===== config.mk =====
export PLATFORM = asap7
export DESIGN_NAME = load_store_unit
export DESIGN_NICKNAME = d
export VERILOG_FILES = /design/src/rtl/lsu_pkg.sv /design/src/rtl/load_align.sv /design/src/rtl/load_store_unit.sv
export SDC_FILE = /design/constraint.sdc
export NUM_CORES = 1
export LEC_CHECK = 0
export ABC_CLOCK_PERIOD_IN_PS = 460
export BUFFER_PORTS_ARGS = -buffer_cell BUFx2_ASAP7_75t_R
export CAP_MARGIN = 20
export CORE_MARGIN = 2
export CORE_UTILIZATION = 27
export CORNER = TC
export DETAILED_ROUTE_END_ITERATION = 7
export PLACE_DENSITY = 0.95
export SLEW_MARGIN = 20
export SYNTH_ARGS = -nofsm -noshare
export SYNTH_HDL_FRONTEND = slang
export SYNTH_SLANG_ARGS = --single-unit

===== constraint.sdc =====
# times in ps, capacitances in fF
create_clock -name vclk -period 460
set_clock_uncertainty 5 [all_clocks]
set_input_delay 92 -clock vclk [all_inputs]
set_output_delay 92 -clock vclk [all_outputs]
set_load 5 [all_outputs]

===== src/rtl/lsu_pkg.sv =====
// lsu_pkg: funct3 encodings, FSM state encoding and request classification
// helpers shared by the load/store unit and its load aligner.
package lsu_pkg;

  localparam logic [2:0] LB  = 3'b000;
  localparam logic [2:0] LH  = 3'b001;
  localparam logic [2:0] LW  = 3'b010;
  localparam logic [2:0] LBU = 3'b100;
  localparam logic [2:0] LHU = 3'b101;

  localparam logic [2:0] SB  = 3'b000;
  localparam logic [2:0] SH  = 3'b001;
  localparam logic [2:0] SW  = 3'b010;

  // state   | meaning
  // IDLE    | accepting requests; first sub-access of a split op runs here
  // LD_HI   | second word read of a split load, result returned this cycle
  // ST_BYTE | remaining byte writes of a split store
  typedef enum logic [1:0] {
    IDLE    = 2'd0,
    LD_HI   = 2'd1,
    ST_BYTE = 2'd2
  } lsu_state_e;

  // 011, 110 and 111 are not load/store widths in RV32I.
  function automatic logic is_invalid(input logic [2:0] f3);
    return (f3 == 3'b011) || (f3 == 3'b110) || (f3 == 3'b111);
  endfunction

  // Halfwords need an even address, words a 4-byte aligned one; bytes never trap.
  function automatic logic is_misaligned(input logic [2:0] f3, input logic [1:0] a);
    logic r;
    r = 1'b0;
    case (f3)
      LH, LHU: r = a[0];
      LW:      r = (a != 2'b00);
      default: r = 1'b0;
    endcase
    return r;
  endfunction

endpackage


===== src/rtl/load_align.sv =====
// load_align: extracts a misaligned load result from two consecutive memory
// words. The pair {hi,lo} is shifted down by the byte offset, then halfwords
// are sign- or zero-extended and words are passed as-is.
module load_align
  import lsu_pkg::*;
#(
  parameter int DATA_WIDTH = 32
) (
  input  logic [DATA_WIDTH-1:0] i_lo,
  input  logic [DATA_WIDTH-1:0] i_hi,
  input  logic [1:0]            i_offset,
  input  logic [2:0]            i_funct3,
  output logic [DATA_WIDTH-1:0] o_data
);

  logic [2*DATA_WIDTH-1:0] w_pair;
  logic [DATA_WIDTH-1:0]   w_shifted;

  // Shift the word pair by the byte offset and apply the load extension
  always_comb begin
    w_pair    = {i_hi, i_lo};
    w_shifted = DATA_WIDTH'(w_pair >> {i_offset, 3'b000});
    case (i_funct3)
      LH:      o_data = {{(DATA_WIDTH-16){w_shifted[15]}}, w_shifted[15:0]};
      LHU:     o_data = {{(DATA_WIDTH-16){1'b0}}, w_shifted[15:0]};
      default: o_data = w_shifted;
    endcase
  end

endmodule


===== src/rtl/load_store_unit.sv =====
// load_store_unit: RV32I memory-stage load/store unit.
// Aligned requests pass straight through to the data memory in the same cycle.
// Build option LSU_MISALIGN_EN: when defined, misaligned loads become two word
// reads and misaligned stores become a train of byte writes; when undefined,
// misaligned requests are only flagged and have no memory side effect.
module load_store_unit
  import lsu_pkg::*;
#(
  parameter int ADDR_WIDTH = 32,
  parameter int DATA_WIDTH = 32
) (
  input  logic                  clk,
  input  logic                  rst_n,
  input  logic                  req_valid,
  input  logic                  req_we,
  input  logic [2:0]            req_funct3,
  input  logic [ADDR_WIDTH-1:0] req_addr,
  input  logic [DATA_WIDTH-1:0] req_wdata,
  output logic                  stall,
  output logic [DATA_WIDTH-1:0] rsp_data,
  output logic                  misaligned_err,
  output logic                  mem_wr_en,
  output logic [2:0]            mem_funct3,
  output logic [ADDR_WIDTH-1:0] mem_addr,
  output logic [DATA_WIDTH-1:0] mem_wr_data,
  input  logic [DATA_WIDTH-1:0] mem_rd_data
);

  logic w_misaligned;
  logic w_invalid;

  // Classify the incoming request
  always_comb begin
    w_misaligned = is_misaligned(req_funct3, req_addr[1:0]);
    w_invalid    = is_invalid(req_funct3);
  end

`ifdef LSU_MISALIGN_EN

  lsu_state_e            r_state;
  logic [1:0]            r_cnt;
  logic [1:0]            r_idx;
  logic [ADDR_WIDTH-1:0] r_addr;
  logic [2:0]            r_funct3;
  logic [DATA_WIDTH-1:0] r_wdata;
  logic [DATA_WIDTH-1:0] r_lo;
  logic [ADDR_WIDTH-1:0] w_base;
  logic [DATA_WIDTH-1:0] w_ld_data;

  assign w_base = {r_addr[ADDR_WIDTH-1:2], 2'b00};

  load_align #(
    .DATA_WIDTH(DATA_WIDTH)
  ) u_load_align (
    .i_lo     (r_lo),
    .i_hi     (mem_rd_data),
    .i_offset (r_addr[1:0]),
    .i_funct3 (r_funct3),
    .o_data   (w_ld_data)
  );

  // Sequencer: latch the split request in IDLE, then walk LD_HI or ST_BYTE
  always_ff @(posedge clk or negedge rst_n) begin
    if (!rst_n) begin
      r_state  <= IDLE;
      r_cnt    <= 2'd0;
      r_idx    <= 2'd0;
      r_addr   <= '0;
      r_funct3 <= 3'b000;
      r_wdata  <= '0;
      r_lo     <= '0;
    end else begin
      case (r_state)
        IDLE: begin
          if (req_valid && w_misaligned) begin
            r_addr   <= req_addr;
            r_funct3 <= req_funct3;
            if (req_we) begin
              // byte 0 goes out this cycle; cnt counts the writes still owed
              r_wdata <= req_wdata;
              r_cnt   <= (req_funct3 == SW) ? 2'd3 : 2'd1;
              r_idx   <= 2'd1;
              r_state <= ST_BYTE;
            end else begin
              r_lo    <= mem_rd_data;
              r_state <= LD_HI;
            end
          end
        end
        LD_HI: begin
          r_state <= IDLE;
        end
        ST_BYTE: begin
          r_cnt <= r_cnt - 2'd1;
          r_idx <= r_idx + 2'd1;
          if (r_cnt == 2'd1) begin
            r_state <= IDLE;
          end
        end
        default: begin
          r_state <= IDLE;
        end
      endcase
    end
  end

  // Memory-side and response outputs for each state
  always_comb begin
    stall          = 1'b0;
    misaligned_err = 1'b0;
    mem_wr_en      = 1'b0;
    mem_funct3     = req_funct3;
    mem_addr       = req_addr;
    mem_wr_data    = req_wdata;
    rsp_data       = mem_rd_data;
    case (r_state)
      IDLE: begin
        if (req_valid) begin
          if (w_invalid) begin
            rsp_data = '0;
          end else if (w_misaligned) begin
            misaligned_err = 1'b1;
            stall          = 1'b1;
            if (req_we) begin
              mem_wr_en  = 1'b1;
              mem_funct3 = SB;
            end else begin
              mem_addr   = {req_addr[ADDR_WIDTH-1:2], 2'b00};
              mem_funct3 = LW;
            end
          end else begin
            mem_wr_en = req_we;
          end
        end
      end
      LD_HI: begin
        mem_addr    = w_base + ADDR_WIDTH'(4);
        mem_funct3  = LW;
        mem_wr_data = '0;
        rsp_data    = w_ld_data;
      end
      ST_BYTE: begin
        mem_wr_en   = 1'b1;
        mem_funct3  = SB;
        mem_addr    = r_addr + ADDR_WIDTH'(r_idx);
        mem_wr_data = r_wdata >> {r_idx, 3'b000};
        stall       = (r_cnt != 2'd1);
      end
      default: begin
        stall = 1'b0;
      end
    endcase
    // reset must silence the memory port at once, even with a request present
    if (!rst_n) begin
      stall     = 1'b0;
      mem_wr_en = 1'b0;
    end
  end

`else

  // Without split support the unit is purely combinational; clk has no load.
  logic w_unused_clk;
  assign w_unused_clk = clk;

  // Pass-through with misaligned and invalid requests suppressed
  always_comb begin
    stall          = 1'b0;
    misaligned_err = 1'b0;
    mem_wr_en      = 1'b0;
    mem_funct3     = req_funct3;
    mem_addr       = req_addr;
    mem_wr_data    = req_wdata;
    rsp_data       = mem_rd_data;
    if (req_valid) begin
      if (w_invalid) begin
        rsp_data = '0;
      end else if (w_misaligned) begin
        misaligned_err = 1'b1;
        rsp_data       = '0;
      end else begin
        mem_wr_en = req_we;
      end
    end
    if (!rst_n) begin
      mem_wr_en = 1'b0;
    end
  end

`endif

endmodule


==> impl_metrics.csv, run 1 <==
group,metric,value,unit
placement,dp_hpwl,337,um
floorplan,die_area,106,sq um
cells_and_area,regArea,0,sq um
timing,tns,0,ps
placement,numPortBuffers,79,
logic_synthesis,syn_inst,116,
cells_and_area,numSequentialCells,0,
outcome,outcome,"complete, no violations",
detailed_routing,wl,364,um
cells_and_area,nFillCells,184,
pwr,irDropWorstVdd,0.000583,V
detailed_routing,vias,869,
cells_and_area,antenna_cells,0,
floorplan,die_h,10.3,um
logic_synthesis,ys_types,14,
detailed_routing,drtPass1Iterations,2,
min_path,holdCritPathClass,"in2out",
timing,worst_pin_slew,53.1,ps
floorplan,rows,22,
pwr,power,0.0408,mW
critical_path,path_common_cell,"BUFx2",
flow_run,drv_cap,0,
cts,cts_hold_buffers,0,
timing,drv_slew,0,
cells_and_area,fin_nets,231,
floorplan,core,36.9,sq um
logic_synthesis,synthTopCellsByArea,"BUFx2 47%, AND2x4 27%, AND2x2 9.9%",
timing,slew-limit-headroom,83.4,%
logic_synthesis,ys_warn_count,1,
logic_synthesis,synth-seq-area-share,0,%
min_path,min_from,"req_wdata[2]",
timing,fmax,2560,MHz
logic_synthesis,syn-num-nets,219,
timing,fin_ws,69.9,ps
critical_path,max_stage_delay,54,ps
min_path,holdPathEnd,"mem_wr_data[2]",
timing,fin_hold_ws,179,ps
logic_synthesis,syn_area,10.6,sq um
critical_path,cpMaxStageDelayCell,"OR4x2",
critical_path,path_class,"in2out",
critical_path,critPathLaunchType,"primary input",
cts,cts_resized,0,
cells_and_area,syn_to_final_growth,17.7,%
detailed_routing,drtIter0Drc,6,
global_routing,grt_pass1_wl,523,um
cells_and_area,multi_input_area,5.06,sq um
cells_and_area,fin_area,12.5,sq um
critical_path,cp.required,363,ps
critical_path,critPathMaxFanout,9,
logic_synthesis,synth_common_cells,"68 x BUFx2, 20 x AND2x4, 12 x AND2x2",
timing,grt_setup_unrepaired,"false",
floorplan,initial_core_util,28.8,%
min_path,hold_depth,0,
critical_path,endpoint_kind,"primary output",
timing,fin_crit_sh,84.8,%
placement,pre_cts_slack,67.7,ps
detailed_routing,vias_per_cell,5.11,
cells_and_area,nClkBuffers,0,
logic_synthesis,yosysMostFrequentCell,"BUFx2",
cells_and_area,layout-drive-gt1-share,92.9,%
detailed_routing,ant_nets,0,
detailed_routing,wire_per_inst,2.14,um
logic_synthesis,synth_top_area_cell,"BUFx2",
placement,gp_congestion,0.536,
floorplan,io_pins,205,
timing,hold_viol,0,
pwr,p_per_area,3260,nW/um^2
global_routing,track_usage,3.80,%
pwr,leakage,11.2,nW
global_routing,grt_start_max_net_pins,18,
timing,period_minus_slack,390,ps
critical_path,arrival,293,ps
global_routing,grt_overflow_total,0,
critical_path,crit_chain,"BUFx2 -> OR4x2 -> NAND3x2 -> BUFx3 -> AND2x4 -> BUFx2",
detailed_routing,drc,0,
floorplan,die_x,10.3,um
timing,finalSetupViolCount,0,
global_routing,grt_pass1_vias,854,
cells_and_area,final_util,33.9,%
cts,postCtsSetupRepairBufs,0,
logic_synthesis,synth_top_area_share,46.6,%
placement,place_area,12.5,sq um
placement,place_inst,170,
cells_and_area,finalNonFillerCells,170,
logic_synthesis,syn_avg_cell_area,0.0916,sq um
routing by layer:
layer / global-route usage [%] / up-vias / routed length, um
M7: 0 / - / 0
M6: 1.38 / 0 / 10
M5: 3.40 / 28 / 63
M4: 3.60 / 109 / 75
M3: 4.69 / 98 / 91
M2: 6.93 / 333 / 123
M1: - / 301 / -
critical path, delay by kind of cell:
family	cells	cell delay, ps
simple gates	3	113
buf+inv	3	85
worst max-delay path by stage:
| stage | start | end | slack, ps |
|---|---|---|---|
| finish | req_addr[0] | rsp_data[25] | 70 |
| floorplan | req_addr[1] | rsp_data[0] | 137 |
| CTS | req_addr[0] | rsp_data[25] | 68 |
| global placement | req_addr[0] | rsp_data[23] | 68 |
| global route | req_addr[0] | rsp_data[25] | 61 |
| detailed placement | req_addr[0] | rsp_data[25] | 68 |
kinds of logic after synthesis:
kind of cell           Yosys count  share of synthesized area (%)
buffers and inverters           74                           52.0
AOI/OAI and AO/OA                2                           1.78
and+or+nand+nor                 39                           45.8
other                            1                          0.412
cell type report:
class / instances / area share, %
Inverter: 3 / 1.05
Multi-Input combinational cell: 41 / 40.4
Tap cell: 44 / 10.3
Tie cell: 1 / 0.350
Timing Repair Buffer: 81 / 47.9
placed cells by master, fill, tap and decap left out, types with 2 or more instances in the layout:
master / count
AND2x2: 12
AND4x1: 2
INVx1: 3
BUFx2: 79
AND2x4: 20
power by group:
group	total, mW	switching, mW	internal [mW]
clock network	0	0	0
logic	0.0408	0.0213	0.0195
registers	0	0	0
No activity file was read; power rests on OpenSTA's default activity.
==> run 2, diff against run 1 <==
- ABC_CLOCK_PERIOD_IN_PS: 460 -> 340
- CORE_UTILIZATION: 27 -> 23
- PLACE_DENSITY: 0.95 -> 0.91
- clock period: 460 -> 340 ps (I/O delays scaled with it)
==> run 2 against run 1 <==
Effect of this change:
- critical path type unchanged
- worst hold slack worse by 48 ps
- routed wire length rose by 9.6%
- largest cell class unchanged
- combinational power rose by 37%
- first-iteration DRC count is 50% higher
- critical endpoint is now rsp_data[4]
- final cell count rose by 2.9%
- count of clock-buffer cells in the layout unchanged
- sequential share of layout area unchanged
- via count increased by 0.92%
- flip-flop and latch count did not move
==> impl_metrics.csv, run 2 (synthesis gave the netlist of run 1 again) <==
group,metric,value,unit
detailed_routing,wire_per_inst,2.28,um
timing,period_minus_slack,326,ps
placement,place_inst,175,
cells_and_area,fin_area,12.8,sq um
critical_path,cp.required,267,ps
cells_and_area,finalNonFillerCells,175,
cells_and_area,nClkBuffers,0,
detailed_routing,drc,0,
critical_path,arrival,253,ps
cells_and_area,antenna_cells,0,
timing,slew-limit-headroom,88.0,%
timing,fin_crit_sh,95.7,%
global_routing,grt_overflow_total,0,
cells_and_area,final_util,29.4,%
critical_path,crit_chain,"BUFx2 -> OR4x2 -> NAND3x2 -> BUFx6f -> AND2x2 -> BUFx2",
floorplan,die_area,117,sq um
timing,hold_viol,0,
floorplan,die_h,10.8,um
cts,cts_hold_buffers,0,
pwr,power,0.0560,mW
floorplan,core,43.4,sq um
timing,tns,0,ps
flow_run,drv_cap,0,
min_path,hold_depth,0,
cells_and_area,layout-drive-gt1-share,92.9,%
floorplan,io_pins,205,
timing,fin_ws,14.5,ps
critical_path,path_common_cell,"BUFx2",
placement,pre_cts_slack,15.6,ps
cells_and_area,multi_input_area,5.06,sq um
placement,place_area,12.8,sq um
timing,worst_pin_slew,38.3,ps
placement,numPortBuffers,79,
cells_and_area,layout_commonest_cell,"BUFx2",
detailed_routing,wl,399,um
cells_and_area,mostFrequentLayoutCells,"79 x BUFx2, 20 x AND2x4, 12 x AND2x2",
detailed_routing,vias,877,
pwr,p_per_area,4380,nW/um^2
pwr,irDropWorstVdd,0.000487,V
cts,postCtsSetupRepairBufs,0,
pwr,leakage,11.5,nW
timing,finalSetupViolCount,0,
cells_and_area,fin_nets,232,
cells_and_area,regArea,0,sq um
cells_and_area,syn_to_final_growth,20.2,%
detailed_routing,drt-m2-wl,90,um
critical_path,cpMaxStageDelayCell,"OR4x2",
global_routing,grt_pass1_wl,520,um
placement,dp_hpwl,369,um
global_routing,track_usage,3.62,%
outcome,outcome,"complete, no violations",
placement,gp_congestion,0.535,
global_routing,grt_start_max_net_pins,16,
floorplan,initial_core_util,24.5,%
cts,cts_resized,0,
cells_and_area,numSequentialCells,0,
detailed_routing,top_layer,"M6",
timing,fmax,3070,MHz
critical_path,path_class,"in2out",
detailed_routing,drtPass1Iterations,2,
timing,drv_slew,0,
timing,fin_hold_ws,131,ps
detailed_routing,dr_wl_m4,78,um
detailed_routing,drtIter0Drc,9,
detailed_routing,ant_nets,0,
global_routing,grt_pass1_vias,868,
cells_and_area,nFillCells,209,
floorplan,rows,24,
detailed_routing,vias_per_cell,5.01,
floorplan,die_x,10.8,um
critical_path,critPathLaunchType,"primary input",
critical_path,endpoint_kind,"primary output",
min_path,holdCritPathClass,"in2out",
detailed_routing,m3_length,114,um
critical_path,critPathMaxFanout,15,
timing,grt_setup_unrepaired,"false",
critical_path,max_stage_delay,54,ps
run 2: path summary, 6_finish.rpt:
check	endpoint	from	slack (ps)
max	rsp_data[4]	req_addr[0]	14
min	mem_addr[12]	req_addr[12]	131
run 2: power breakdown:
part / internal, mW / switching (mW) / leakage [nW]
clock network: 0 / 0 / 0
logic: 0.0269 / 0.0291 / 11.5
registers: 0 / 0 / 0
run 2: area by class of cell:
class | instances | share of cell area (%)
repair buffers | 82 | 48.1
multi-input cells | 41 | 39.6
well taps | 48 | 11.0
inverters | 3 | 1.03
tie cells | 1 | 0.342
run 2: routing by layer:
layer	up-vias	global-route usage, %
M6	0	2.66
M7	-	0
M2	311	4.74
M1	303	-
M4	123	3.47
M3	98	5.19
M5	42	3.49
run 2: worst max-delay path: cells and delay by family:
kind | cells | cell delay [ps]
buffers and inverters | 3 | 77
AND/OR/NAND/NOR | 3 | 104
